$ cat config.mk
export PLATFORM = asap7
export DESIGN_NAME = data_phy
export DESIGN_NICKNAME = d
export VERILOG_FILES = /design/src/rtl/data_phy.sv
export SDC_FILE = /design/constraint.sdc
export NUM_CORES = 1
export LEC_CHECK = 0
export ABC_CLOCK_PERIOD_IN_PS = 515
export BUFFER_PORTS_ARGS = -buffer_cell BUFx4_ASAP7_75t_R
export CORE_AREA = 2.5 2.5 17.2 17.4
export CORNER = BC
export DETAILED_ROUTE_END_ITERATION = 7
export DIE_AREA = 0 0 19.7 19.9
export GPL_ROUTABILITY_DRIVEN = 0
export PLACE_DENSITY = 0.74
export RECOVER_POWER = 50
export SLEW_MARGIN = 20
export SYNTH_ARGS = -nofsm -noshare
export SYNTH_HDL_FRONTEND = slang
export SYNTH_SLANG_ARGS = --single-unit
$ cat constraint.sdc
# times in ps, capacitances in fF
create_clock -name SD_clock -period 515 [get_ports SD_clock]
set_input_delay 77.25 -clock SD_clock [delete_from_list [all_inputs] [get_ports SD_clock]]
set_output_delay 77.25 -clock SD_clock [all_outputs]
set_load 0.5 [all_outputs]
$ cat src/rtl/data_phy.sv
// SD DAT-line serial PHY: frames one 32-bit word with a CRC16-CCITT trailer
// in either direction on a single data pin, one bit per SD_clock cycle.
module data_phy (
    input  logic        SD_clock,
    input  logic        Reset,
    input  logic        Send,
    input  logic        Idle,
    input  logic        WriteRead,
    input  logic [31:0] Data_from_FIFO,
    input  logic [15:0] Timeout_reg,
    input  logic        Data_pin_in,
    output logic        Data_pin_out,
    output logic        Data_oe,
    output logic        Serial_ready,
    output logic        Complete,
    output logic [31:0] Data_to_FIFO,
    output logic        CRC_error,
    output logic        Timeout
);

    typedef enum logic [3:0] {
        IDLE    = 4'd0,
        READY   = 4'd1,
        TX_DATA = 4'd2,
        TX_CRC  = 4'd3,
        TX_END  = 4'd4,
        RX_WAIT = 4'd5,
        RX_DATA = 4'd6,
        RX_CRC  = 4'd7,
        RX_END  = 4'd8,
        DONE    = 4'd9
    } state_t;

    state_t      state_r;
    logic [5:0]  bit_cnt_r;
    logic [15:0] wait_cnt_r;
    logic [31:0] shift_r;
    logic [15:0] crc_r;
    logic [15:0] rx_crc_r;
    logic        timeout_hit_s;

    function automatic logic [15:0] crc16_step(input logic [15:0] crc, input logic din);
        logic fb;
        fb = crc[15] ^ din;
        crc16_step = {crc[14:0], 1'b0} ^ (fb ? 16'h1021 : 16'h0000);
    endfunction

    // Timeout decision: registered pulse lands in cycle Timeout_reg counted from the Send edge
    always_comb begin
        if (Timeout_reg != 16'd0) begin
            timeout_hit_s = (({1'b0, wait_cnt_r} + 17'd2) >= {1'b0, Timeout_reg});
        end else begin
            timeout_hit_s = 1'b0;
        end
    end

    // Frame sequencer with all outputs registered
    always_ff @(posedge SD_clock or negedge Reset) begin
        if (!Reset) begin
            state_r      <= IDLE;
            bit_cnt_r    <= 6'd0;
            wait_cnt_r   <= 16'd0;
            shift_r      <= 32'd0;
            crc_r        <= 16'd0;
            rx_crc_r     <= 16'd0;
            Data_pin_out <= 1'b1;
            Data_oe      <= 1'b0;
            Serial_ready <= 1'b0;
            Complete     <= 1'b0;
            Timeout      <= 1'b0;
            Data_to_FIFO <= 32'd0;
            CRC_error    <= 1'b0;
        end else if (Idle) begin
            state_r      <= IDLE;
            bit_cnt_r    <= 6'd0;
            wait_cnt_r   <= 16'd0;
            shift_r      <= 32'd0;
            crc_r        <= 16'd0;
            rx_crc_r     <= 16'd0;
            Data_pin_out <= 1'b1;
            Data_oe      <= 1'b0;
            Serial_ready <= 1'b0;
            Complete     <= 1'b0;
            Timeout      <= 1'b0;
        end else begin
            Complete <= 1'b0;
            Timeout  <= 1'b0;
            case (state_r)
                IDLE: begin
                    state_r      <= READY;
                    bit_cnt_r    <= 6'd0;
                    wait_cnt_r   <= 16'd0;
                    Serial_ready <= 1'b1;
                end
                READY: begin
                    if (Send) begin
                        shift_r      <= Data_from_FIFO;
                        crc_r        <= 16'd0;
                        rx_crc_r     <= 16'd0;
                        bit_cnt_r    <= 6'd0;
                        wait_cnt_r   <= 16'd0;
                        Serial_ready <= 1'b0;
                        if (WriteRead) begin
                            state_r      <= TX_DATA;
                            Data_pin_out <= 1'b0;
                            Data_oe      <= 1'b1;
                        end else begin
                            state_r <= RX_WAIT;
                        end
                    end else begin
                        Serial_ready <= 1'b1;
                    end
                end
                TX_DATA: begin
                    Data_pin_out <= shift_r[31];
                    shift_r      <= {shift_r[30:0], 1'b0};
                    crc_r        <= crc16_step(crc_r, shift_r[31]);
                    if (bit_cnt_r == 6'd31) begin
                        state_r   <= TX_CRC;
                        bit_cnt_r <= 6'd0;
                    end else begin
                        bit_cnt_r <= bit_cnt_r + 6'd1;
                    end
                end
                TX_CRC: begin
                    Data_pin_out <= crc_r[15];
                    crc_r        <= {crc_r[14:0], 1'b0};
                    if (bit_cnt_r == 6'd15) begin
                        state_r   <= TX_END;
                        bit_cnt_r <= 6'd0;
                    end else begin
                        bit_cnt_r <= bit_cnt_r + 6'd1;
                    end
                end
                TX_END: begin
                    Data_pin_out <= 1'b1;
                    state_r      <= DONE;
                    bit_cnt_r    <= 6'd0;
                end
                RX_WAIT: begin
                    if (!Data_pin_in) begin
                        state_r    <= RX_DATA;
                        bit_cnt_r  <= 6'd0;
                        wait_cnt_r <= 16'd0;
                    end else if (timeout_hit_s) begin
                        state_r      <= READY;
                        Timeout      <= 1'b1;
                        Serial_ready <= 1'b1;
                        wait_cnt_r   <= 16'd0;
                    end else if (wait_cnt_r != 16'hFFFF) begin
                        wait_cnt_r <= wait_cnt_r + 16'd1;
                    end else begin
                        wait_cnt_r <= wait_cnt_r;
                    end
                end
                RX_DATA: begin
                    shift_r <= {shift_r[30:0], Data_pin_in};
                    crc_r   <= crc16_step(crc_r, Data_pin_in);
                    if (bit_cnt_r == 6'd31) begin
                        state_r   <= RX_CRC;
                        bit_cnt_r <= 6'd0;
                    end else begin
                        bit_cnt_r <= bit_cnt_r + 6'd1;
                    end
                end
                RX_CRC: begin
                    rx_crc_r <= {rx_crc_r[14:0], Data_pin_in};
                    if (bit_cnt_r == 6'd15) begin
                        state_r   <= RX_END;
                        bit_cnt_r <= 6'd0;
                    end else begin
                        bit_cnt_r <= bit_cnt_r + 6'd1;
                    end
                end
                RX_END: begin
                    Data_to_FIFO <= shift_r;
                    CRC_error    <= (crc_r != rx_crc_r) | ~Data_pin_in;
                    Complete     <= 1'b1;
                    state_r      <= DONE;
                    bit_cnt_r    <= 6'd0;
                end
                DONE: begin
                    // Receive arrives here with Complete already raised; transmit raises it here
                    if (Complete) begin
                        state_r      <= READY;
                        Serial_ready <= 1'b1;
                    end else begin
                        Complete     <= 1'b1;
                        Data_oe      <= 1'b0;
                        Data_pin_out <= 1'b1;
                    end
                end
                default: begin
                    state_r      <= IDLE;
                    Data_pin_out <= 1'b1;
                    Data_oe      <= 1'b0;
                    Serial_ready <= 1'b0;
                end
            endcase
        end
    end

endmodule

==> metrics.md, run 1 <==
| Metric | Value |
|---|---|
| Comb pwr share | a little over 40% |
| Num CTS Buffers | 17 |
| Post-CTS Setup Repair Bufs | 0 |
| CTS clk-pin slew, worst paths | 13 ps |
| Final Cycle Share | 77.6% |
| Clk buf depth | 2 |
| Slew headroom | -17.9% |
| Sw power | approximately 0.57 mW |
| Compound-Gate Fraction of Synth Area | 26.3% |
| Port bufs | just over 90 |
| Slew Limit Fails | between 50 and 60 |
| Post-synthesis sequential area ratio | between 40% and 50% |
| Crit path launch type | flip-flop |
| Adder-cell share of the synthesized area | 0% |
| Post-CTS Resized | 0 |
| Crit path DAT | 454 ps |
| Post-route minimum period | 400 ps |
| Routed length on M2 | between 900 and 1000 um |
| GRT Residual Overflow | 0 |
| WL final | between 2000 and 2500 um |
| Failing checks | slew limit |
| Flop pwr share | roughly 33% |
| Crit path top cell by count | OA21x2 |
| Total negative slack | 0 ps |
| Placed inst area | approximately 130 sq um |
| FILL cells | ~1.2k |
| Number of hold buffers added after cts | 0 |
| Crit-path cells | OR5x1 -> OR3x2 -> OA31x2 -> OA21x2 -> OR4x1 -> OA21x2 -> OA21x2 -> AO21x2 -> AO32x1 |
| Layout Skew | slightly above 8 ps |
| Largest net degree at the start of global routing | 89 |
| Vias in the first global route | between 7k and 8k |
| Vias per Instance | slightly above 7 |
| Total Routing Usage GR | under 10% |
| Root Driver | BUFx4 |
| Data required, critical path | between 500 and 600 ps |
| Status | complete, but fails checks |
| Core Region | 213 sq um |
| Async SR Flop Fraction | 100% |
| Post-DP HPWL | about 1700 um |
| Biggest regs | Data_to_FIFO x32, shift_r x32 |
| Cell Rows | 54 |
| Routed wl M4 | between 200 and 250 um |
| Combinational family with the most area after synthesis | compound AO/OA/AOI/OAI gates |
| Simple-gate portion of the synthesized area | 19.9% |
| Top FF cell, synth | DFFASRHQNx1 |
| Die W | slightly below 20 um |
| Slowest stage cell, crit path | OR5x1 |
| VDD IR max | between 5 and 6 mV |
| Tot Pwr | ~1.5 mW |
| Clk Latency, worst-skew pair | ~66 ps |
| Mapped Area | approximately 120 sq um |
| Clock sinks | between 100 and 150 |
| Final Cell Area | 134 sq um |
| IO Pins | just over 90 |
| Crit path kind | flip-flop to flip-flop |
| HP Class | primary input to flip-flop |
| Nets | roughly 1.1k |
| First-pass GRT wire length | 3750 um |
| Lkg Pwr | ~66 nW |
| Switch share | roughly 37% |
| CP top delay family | compound AO/OA/AOI/OAI gates |
| DR iter-0 viols | 280 |
| Syn Inst Count | 852 |
| Die area | approximately 400 sq um |
| M3 WL | 1090 um |
| Syn-to-layout area delta | 15.9% |
| Worst Path Max Fanout | 21 |
| Unrepaired setup endpoints after global routing | no |
| Fmax | about 2.5 GHz |
| P_int | roughly 1 mW |
| Starting Density | between 50% and 60% |
| Share of cells above drive strength 1 | a little over a quarter |
| Final Hold Vio Count | 0 |
| DR pass1 iterations | 4 |
| #FFs+latches synth | around 130 |
| Die Ht | 19.9 um |
| CP endpoint kind | flip-flop |
| XOR/XNOR share of the synthesized area | around 3.2% |
| Synth warn | 1 |
| CP Buf/Inv Count | 0 |
| Antenna Cells | 0 |
| PD cells | ~12000 mW/mm^2 |
| # DRC | 0 |
| DR WL/cell | just over 2 um |
| Antenna-violating nets left | 0 |
| # H-tree levels | 4 |
| CP max stage delay | slightly below 80 ps |
| Netlist cell types | 40 |
| Vias | slightly above 8k |
| Worst-Margin Slew | between 300 and 400 ps |
| Setup violations, final | 0 |
| CTS tree | done |
| Clock share of power | roughly 25% |
| Synth Area per Inst | approximately 0.14 sq um |
| Max Cap Viol | 0 |
area by class of cell:
cell class,count,area (sq um),share of cell area [%]
Timing Repair Buffer,97,9.83,7.32
Inverter,112,4.90,3.65
Multi-Input combinational cell,549,57.1,42.6
Clock inverter,11,1.20,0.891
Tie cell,128,5.60,4.17
Tap cell,108,3.15,2.35
Sequential cell,128,48.5,36.2
Clock buffer,20,3.85,2.87
cells by family (layout without fill, tap and decap cells):
logic type | Yosys count | after routing
xor gates and xnor gates | 23 | 23
DFF | 128 | 128
AOI/OAI and AO/OA | 273 | 273
other | 1 | 128
and+or+nand+nor | 253 | 253
buffers and inverters | 174 | 240
routing by layer:
metal / GRT usage, % / vias to the layer above / part of all wire [%]
M1: - / 3144 / -
M2: 17.8 / 4582 / 39
M3: 13.3 / 496 / 46
M4: 2.27 / 79 / 10
M5: 2.15 / 2 / 3.8
M6: 0 / 0 / 0
M7: 0 / - / 0
cells in the mapped netlist (all sizes together) (4+ instances only):
cell / count / area (sq um)
AOI21: 8 / 0.933
INV: 112 / 4.90
OR4: 14 / 1.43
AO221: 8 / 1.17
OAI21: 10 / 1.17
AO21: 109 / 9.56
OAI22: 35 / 5.10
NAND2: 43 / 3.76
OR3: 26 / 2.29
XOR2: 16 / 2.57
OR2: 21 / 1.84
BUF: 62 / 5.23
OA211: 19 / 2.22
OA21: 57 / 5.82
NOR3: 4 / 0.773
AO32: 8 / 0.933
NOR2: 56 / 4.90
AND2: 22 / 1.92
AND3: 58 / 5.07
AO211: 5 / 1.17
DFFASRHQN: 128 / 48.5
OR5: 6 / 0.700
XNOR2: 7 / 1.14
cells in the final DEF, fill, tap and decap left out, types with 3 or more instances in the layout:
cell type,count
AND4x1,3
AO21x1,107
OAI22x1,35
INVx3,4
OR2x2,21
NOR2x1,56
DFFASRHQNx1,128
OR4x1,14
OA31x2,3
AOI21x1,8
BUFx4,91
TIEHIx1,128
AO211x2,5
BUFx3,4
NOR3x1,3
NAND2x1,43
AO221x1,8
AOI22x1,3
OA21x2,57
INVx5,4
OR3x1,24
XOR2x2,16
BUFx2,3
AND3x1,57
XNOR2x2,6
BUFx10,16
OAI21x1,10
OR5x1,6
AO32x1,8
OA211x2,19
AND2x2,22
INVx1,112
metrics by stage:
stage,setup slack (ps),hold slack [ps],util [%],instances
finish,115,35.5,62.9,1153
global route,105,32.3,62.9,1153
floorplan,211,38.0,-,979
global placement,130,39.7,60.5,1122
CTS,125,34.8,62.9,1153
detailed placement,128,40.2,60.5,1122
worst paths after layout:
| kind | start | endpoint | slack, ps | cells after the start |
|---|---|---|---|---|
| max | wait_cnt_r[2]$_DFFE_PN0P_ | wait_cnt_r[3]$_DFFE_PN0P_ | 115 | 9 |
| min | Idle | crc_r[0]$_DFFE_PN0P_ | 36 | 2 |
| max reg2reg | wait_cnt_r[2]$_DFFE_PN0P_ | wait_cnt_r[3]$_DFFE_PN0P_ | 115 | 9 |
| min reg2reg | Serial_ready$_DFFE_PN0P_ | Serial_ready$_DFFE_PN0P_ | 41 | 1 |
| max in group asynchronous | Reset | Timeout$_DFF_PN0_ | 307 | 2 |
| min in group asynchronous | Reset | shift_r[18]$_DFFE_PN0P_ | 45 | 1 |
power by group through the flow:
| stage | clock network (mW) | logic (mW) | registers (mW) |
|---|---|---|---|
| after global placement | 0 | 0.640 | 0.521 |
| final | 0.389 | 0.643 | 0.516 |
| after CTS | 0.393 | 0.645 | 0.516 |
| after detailed placement | 0 | 0.643 | 0.522 |
| after global routing | 0.406 | 0.676 | 0.522 |
| after floorplan | 0 | 0.538 | 0.483 |
Note: power is estimated with default switching activity, not from simulation.
==> run 2: changes to the inputs <==
--- a/config.mk
+++ b/config.mk
@@ -5,14 +5,14 @@
 export SDC_FILE = /design/constraint.sdc
 export NUM_CORES = 1
 export LEC_CHECK = 0
-export ABC_CLOCK_PERIOD_IN_PS = 515
+export ABC_CLOCK_PERIOD_IN_PS = 320
 export BUFFER_PORTS_ARGS = -buffer_cell BUFx4_ASAP7_75t_R
-export CORE_AREA = 2.5 2.5 17.2 17.4
+export CORE_AREA = 2.5 2.5 17.3 17.5
 export CORNER = BC
 export DETAILED_ROUTE_END_ITERATION = 7
-export DIE_AREA = 0 0 19.7 19.9
+export DIE_AREA = 0 0 19.8 20
 export GPL_ROUTABILITY_DRIVEN = 0
-export PLACE_DENSITY = 0.74
+export PLACE_DENSITY = 0.76
 export RECOVER_POWER = 50
 export SLEW_MARGIN = 20
 export SYNTH_ARGS = -nofsm -noshare
==> constraint.sdc (replaced) <==
# times in ps, capacitances in fF
create_clock -name SD_clock -period 320 [get_ports SD_clock]
set_input_delay 48 -clock SD_clock [delete_from_list [all_inputs] [get_ports SD_clock]]
set_output_delay 48 -clock SD_clock [all_outputs]
set_load 0.5 [all_outputs]
==> run 2 against run 1 <==
The flow now finishes without violations. Clock-buffer cell count shrank 1. Power is 62% higher. Sequential share of layout area fell by 0.91 points. Largest cell class unchanged. Utilization grew 1.2 points. Sequential cell count unchanged. Clock power increased by 65%. Clock skew decreased by 4.6 ps.
==> metrics.md, run 2 (synthesized netlist as in run 1, its figures left out) <==
| Metric | Value |
|---|---|
| Tot Pwr | 2.51 mW (+62%) |
| Final Cell Area | 138 sq um (+2.6%) |
| Worst Path Max Fanout | 15 (-29%) |
| CTS tree | done |
| Syn-to-layout area delta | 18.9% |
| Clock sinks | 128 (unchanged) |
| First-pass GRT wire length | 3810 um (+1.6%) |
| Register area | 48.5 sq um (unchanged) |
| GRT Residual Overflow | 0 (unchanged) |
| Setup violations, final | 0 (unchanged) |
| Crit path launch type | flip-flop |
| Slew headroom | 12.7% (+31 points) |
| Total negative slack | 0 ps (unchanged) |
| CP max stage delay | 43 ps (-37 ps) |
| Layout Skew | 3.71 ps (-4.55 ps) |
| Starting Density | 53.9% (-0.40 points) |
| IO Pins | 92 (unchanged) |
| # DRC | 0 (unchanged) |
| Die Ht | 20 um (+0.50%) |
| Num CTS Buffers | 17 (unchanged) |
| CTS clk-pin slew, worst paths | 12 ps (about the same) |
| VDD IR max | 6.43 mV (+20%) |
| Antenna Cells | 0 (unchanged) |
| Slowest stage cell, crit path | DFFASRHQNx1 |
| Final Hold Vio Count | 0 (unchanged) |
| Area of the multi-input gates | 57.1 sq um (unchanged) |
| Crit path top cell by count | OR5x1 |
| Vias | 8426 (+1.5%) |
| Worst-Margin Slew | 279 ps (-98.0 ps) |
| DR WL/cell | 2.00 um (-1.8%) |
| Clk buf depth | 2 (unchanged) |
| Root Driver | BUFx4 |
| Final Cycle Share | 98.0% (+20 points) |
| Post-route minimum period | 314 ps (-86.2 ps) |
| Placed inst area | 132 sq um (+2.2%) |
| Fmax | 3.19 GHz (+27%) |
| Biggest regs | Data_to_FIFO x32, shift_r x32 |
| WL final | 2370 um (+1.1%) |
| Commonest non-fill, non-tap cells in the layout | 128 x DFFASRHQNx1, 128 x TIEHIx1, 112 x INVx1, 107 x AO21x1, 92 x BUFx4 |
| Data required, critical path | 376 ps (-193 ps) |
| FILL cells | 1127 (-4.4%) |
| Port bufs | 91 (unchanged) |
| CP endpoint kind | flip-flop |
| Core Region | 215 sq um (+0.74%) |
| # H-tree levels | 4 (unchanged) |
| DR iter-0 viols | 284 (+1.4%) |
| Max Cap Viol | 0 (unchanged) |
| Lkg Pwr | 70.9 nW (+7.8%) |
| Total Routing Usage GR | 7.15% (-0.084 points) |
| Crit path DAT | 370 ps (-84 ps) |
| Status | finished clean |
| Slew Limit Fails | 0 (-100%) |
| Cell Rows | 54 (unchanged) |
| Antenna-violating nets left | 0 (unchanged) |
| Unrepaired setup endpoints after global routing | no |
| Vias per Instance | 7.10 (-1.4%) |
| PD cells | 18300 mW/mm^2 (+58%) |
| Die W | 19.8 um (+0.51%) |
| Crit path kind | flip-flop to flip-flop |
| DR pass1 iterations | 4 (unchanged) |
| Share of cells above drive strength 1 | 29.7% (+2.3 points) |
| HP Class | primary input to flip-flop |
| Largest net degree at the start of global routing | 76 (-15%) |
| Die area | 396 sq um (+1.0%) |
| Nets | 1120 (+3.0%) |
| Crit-path cells | OR5x1 -> BUFx6f -> OR3x1 -> XNOR2x1 -> AO221x1 -> OR5x1 -> AO211x2 -> OA21x2 -> AO21x2 -> AO32x1 |
| Post-DP HPWL | 1730 um (+4.1%) |
| Clk Latency, worst-skew pair | 62 ps (-4 ps) |
| Vias in the first global route | 7458 (+1.7%) |
## run 2: changes by cell type in the layout (fill, tap and decap cells not counted)
cell / delta
INVx4: +2
BUFx2: +2
INVx5: +1
BUFx6f: +4
BUFx3: +25
CKINVDCx5p33: +1
BUFx4: +1
INVx3: -2
## run 2: worst paths after layout
| path | from | to | slack [ps] | depth (start not counted) |
|---|---|---|---|---|
| worst max register to register | wait_cnt_r[4]$_DFFE_PN0P_ | wait_cnt_r[5]$_DFFE_PN0P_ | 6 | 10 |
| worst min register to register | Serial_ready$_DFFE_PN0P_ | Serial_ready$_DFFE_PN0P_ | 40 | 1 |
| min in group asynchronous | Reset | Serial_ready$_DFFE_PN0P_ | 14 | 3 |
| worst max-delay path | wait_cnt_r[4]$_DFFE_PN0P_ | wait_cnt_r[5]$_DFFE_PN0P_ | 6 | 10 |
| max in group asynchronous | Reset | Data_to_FIFO[18]$_DFFE_PN0P_ | 194 | 3 |
| worst min-delay path | Idle | crc_r[5]$_DFFE_PN0P_ | 9 | 2 |
## run 2: per-stage QoR
stage                     hold slack [ps]  setup WS, ps  instances  util, %
after floorplan                      22.2          16.2        979        -
after global placement               39.9          11.8       1150     61.4
after detailed placement             39.5          5.92       1150     61.4
after CTS                            6.13          2.58       1184     64.0
after global routing                 6.62          2.22       1187     64.0
final                                8.92          6.30       1187     64.0
## run 2: area by class of cell
type | instances | share of cell area [%]
Inverter | 112 | 3.56
Clock buffer | 19 | 2.74
Clock inverter | 13 | 1.20
Timing Repair Buffer | 130 | 9.38
Tie cell | 128 | 4.07
Sequential cell | 128 | 35.3
Multi-Input combinational cell | 549 | 41.5
Tap cell | 108 | 2.29
## run 2: critical path: cells and delay by family (launching register included)
| family | cells | cell delay (ps) |
|---|---|---|
| compound gates | 5 | 123 |
| xor+xnor | 1 | 16 |
| flops | 1 | 43 |
| simple gates | 3 | 96 |
| buf+inv | 1 | 20 |
## run 2: per-layer routing
layer / global-route usage (%) / vias up / wire, um
M6: 0 / 0 / 0
M1: - / 3211 / -
M5: 2.02 / 2 / 77
M4: 2.13 / 62 / 246
M3: 13.7 / 498 / 1140
M2: 17.1 / 4653 / 902
M7: 0 / - / 0
## run 2: timing repair
action / CTS / global route
endpoints found under the hold margin: 8 / 0
endpoints found under the setup margin: 0 / 6
setup buffers: 0 / 3
resized for setup: 0 / 0
hold buffers: 2 / 0
## run 2: report_power, final
part | internal (mW) | switching (mW) | total (mW) | leakage (nW)
clock | 0.357 | 0.284 | 0.641 | 4.54
sequential | 0.670 | 0.116 | 0.786 | 13.5
combinational | 0.547 | 0.542 | 1.09 | 52.8
total | 1.57 | 0.941 | 2.51 | 70.9
==> run 3: changes to the inputs <==
--- a/config.mk
+++ b/config.mk
@@ -5,14 +5,17 @@
 export SDC_FILE = /design/constraint.sdc
 export NUM_CORES = 1
 export LEC_CHECK = 0
-export ABC_CLOCK_PERIOD_IN_PS = 320
+export ABC_CLOCK_PERIOD_IN_PS = 390
 export BUFFER_PORTS_ARGS = -buffer_cell BUFx4_ASAP7_75t_R
-export CORE_AREA = 2.5 2.5 17.3 17.5
+export CELL_PAD_IN_SITES_DETAIL_PLACEMENT = 0
+export CELL_PAD_IN_SITES_GLOBAL_PLACEMENT = 1
+export CORE_AREA = 2.5 2.5 17.6 17.8
 export CORNER = BC
+export CTS_CLUSTER_DIAMETER = 5
 export DETAILED_ROUTE_END_ITERATION = 7
-export DIE_AREA = 0 0 19.8 20
+export DIE_AREA = 0 0 20.1 20.3
 export GPL_ROUTABILITY_DRIVEN = 0
-export PLACE_DENSITY = 0.76
+export PLACE_DENSITY = 0.85
 export RECOVER_POWER = 50
 export SLEW_MARGIN = 20
 export SYNTH_ARGS = -nofsm -noshare
==> constraint.sdc (replaced) <==
# times in ps, capacitances in fF
create_clock -name SD_clock -period 390 [get_ports SD_clock]
set_input_delay 58.5 -clock SD_clock [delete_from_list [all_inputs] [get_ports SD_clock]]
set_output_delay 58.5 -clock SD_clock [all_outputs]
set_load 0.5 [all_outputs]
==> run 3 against run 2 <==
Sequential cell count did not move. Non-clock buffer count fell by 14. Final cell count fell by 1.0%. Largest cell class unchanged. Clock skew rose by 1.4 ps.
==> metrics.md, run 3 (synthesized netlist as in run 1, its figures left out) <==
| Metric | Value |
|---|---|
| Port bufs | 91 (unchanged) |
| Largest net degree at the start of global routing | 96 (+26%) |
| # H-tree levels | 4 (unchanged) |
| CP max stage delay | 58 ps (+15 ps) |
| HP Class | primary input to async pin |
| Starting Density | 51.9% (-1.9 points) |
| PD cells | 15000 mW/mm^2 (-18%) |
| CTS clk-pin slew, worst paths | 13 ps (about the same) |
| WL final | 2430 um (+2.4%) |
| Setup slack after layout | 30.7 ps (+24.4 ps) |
| Slew Limit Fails | 0 (unchanged) |
| Vias | 8389 (-0.44%) |
| Syn-to-layout area delta | 17.2% |
| Post-CTS Resized | 0 (unchanged) |
| Setup violations, final | 0 (unchanged) |
| CP endpoint kind | flip-flop |
| CTS tree | done |
| Root Driver | BUFx4 |
| Commonest non-fill, non-tap cells in the layout | 128 x DFFASRHQNx1, 128 x TIEHIx1, 112 x INVx1, 107 x AO21x1, 91 x BUFx4 |
| Data required, critical path | 447 ps (+71 ps) |
| Routed length on M2 | 938 um (+4.0%) |
| Clk Latency, worst-skew pair | 64 ps (+2 ps) |
| Cell Rows | 55 (+1.9%) |
| Unrepaired setup endpoints after global routing | no |
| First-pass GRT wire length | 3900 um (+2.3%) |
| Number of hold buffers added after cts | 0 (-2) |
| Total negative slack | 0 ps (unchanged) |
| Post-route minimum period | 359 ps (+45.6 ps) |
| Placement Setup Slack | 39.6 ps (+33.7 ps) |
| Layout Cells excl Fill | 1175 (-1.0%) |
| Crit path top cell by count | OA21x2 |
| Biggest regs | Data_to_FIFO x32, shift_r x32 |
| Crit path launch type | flip-flop |
| # DRC | 0 (unchanged) |
| Worst Path Max Fanout | 21 (+6) |
| DR pass1 iterations | 4 (unchanged) |
| DR iter-0 viols | 238 (-16%) |
| Share of cells above drive strength 1 | 28.7% (-0.92 points) |
| Crit path kind | flip-flop to flip-flop |
| CP Buf/Inv Count | 0 (-1) |
| Routed wl M4 | 224 um (-8.9%) |
| Worst hold slack | 11.0 ps (+2.11 ps) |
| Antenna-violating nets left | 0 (unchanged) |
| Placed Cells | 1142 (-0.70%) |
| Worst-Margin Slew | 211 ps (-68.9 ps) |
| Nets | 1106 (-1.3%) |
| Lkg Pwr | 68.3 nW (-3.7%) |
| Crit-path cells | OR3x1 -> OR3x2 -> OA31x2 -> OA21x2 -> OR4x1 -> OA21x2 -> OA21x2 -> AO21x2 -> AO32x1 |
| Num CTS Buffers | 17 (unchanged) |
| Fmax | 2.78 GHz (-13%) |
| Slew headroom | 34.2% (+22 points) |
| Core Region | 223 sq um (+3.7%) |
| Placed inst area | 131 sq um (-0.84%) |
| GRT Residual Overflow | 0 (unchanged) |
| Clock sinks | 128 (unchanged) |
| Die Ht | 20.3 um (+1.5%) |
| Final Cycle Share | 92.1% (-5.9 points) |
| Vias in the first global route | 7394 (-0.86%) |
| CP top delay family | compound AO/OA/AOI/OAI gates |
| DR WL/cell | 2.07 um (+3.5%) |
| Slowest stage cell, crit path | DFFASRHQNx1 |
| Post-CTS Setup Repair Bufs | 0 (unchanged) |
| FILL cells | 1260 (+12%) |
| Die area | 408 sq um (+3.0%) |
| Post-DP HPWL | 1770 um (+2.2%) |
| Status | finished clean |
| Antenna Cells | 0 (unchanged) |
| Crit Reg-Reg Startpoint | wait_cnt_r[6]$_DFFE_PN0P_ |
| VDD IR max | 5.90 mV (-8.3%) |
| IO Pins | 92 (unchanged) |
| Layout Skew | 5.14 ps (+1.43 ps) |
| Die W | 20.1 um (+1.5%) |
| Final Util | 60.9% (-3.1 points) |
| Crit path DAT | 416 ps (+46 ps) |
| M3 WL | 1190 um (+3.8%) |
| Tot Pwr | 2.04 mW (-19%) |
| Vias per Instance | 7.14 (+0.58%) |
| Setup crit start | wait_cnt_r[6]$_DFFE_PN0P_ |
| Final Hold Vio Count | 0 (unchanged) |
| Total Routing Usage GR | 7.15% (about the same) |
| Final Cell Area | 136 sq um (-1.4%) |
| Max Cap Viol | 0 (unchanged) |
| Clk buf depth | 2 (unchanged) |
run 3: cell types whose count changed in the layout (fill, tap and decap cells not counted), sizes merged:
cell,before,now
CKINVDC,2,1
INV,123,125
BUF,149,134
run 3: where the power goes:
group / leakage [nW] / total, mW / switching, mW / internal [mW]
clock: 4.24 / 0.501 / 0.231 / 0.270
combinational: 50.5 / 0.898 / 0.451 / 0.446
sequential: 13.5 / 0.641 / 0.0914 / 0.549
total: 68.3 / 2.04 / 0.774 / 1.27
run 3: per-layer routing:
| metal | global-route usage [%] | share of wire (%) |
|---|---|---|
| M7 | 0 | 0 |
| M2 | 16.8 | 39 |
| M6 | 0 | 0 |
| M5 | 1.70 | 3.1 |
| M4 | 2.16 | 9.2 |
| M3 | 14.1 | 49 |
run 3: worst paths after layout:
path,end,slack [ps],depth (start not counted)
setup / recovery,wait_cnt_r[3]$_DFFE_PN0P_,31,9
hold / removal,Data_to_FIFO[23]$_DFFE_PN0P_,11,1
max in group asynchronous,bit_cnt_r[1]$_DFFE_PN0P_,231,2
setup reg to reg,wait_cnt_r[3]$_DFFE_PN0P_,31,9
min in group SD_clock,crc_r[0]$_DFFE_PN0P_,19,2
hold reg to reg,Serial_ready$_DFFE_PN0P_,40,1
run 3: area by class of cell:
class                   count  area, sq um  share of cell area (%)
clock inverters            14         1.50                    1.11
well taps                 110         3.21                    2.36
inverters                 112         4.90                    3.61
flip-flops and latches    128         48.5                    35.7
repair buffers            116         11.5                    8.45
multi-input cells         549         57.1                    42.1
clock buffers              18         3.44                    2.53
tie cells                 128         5.60                    4.12
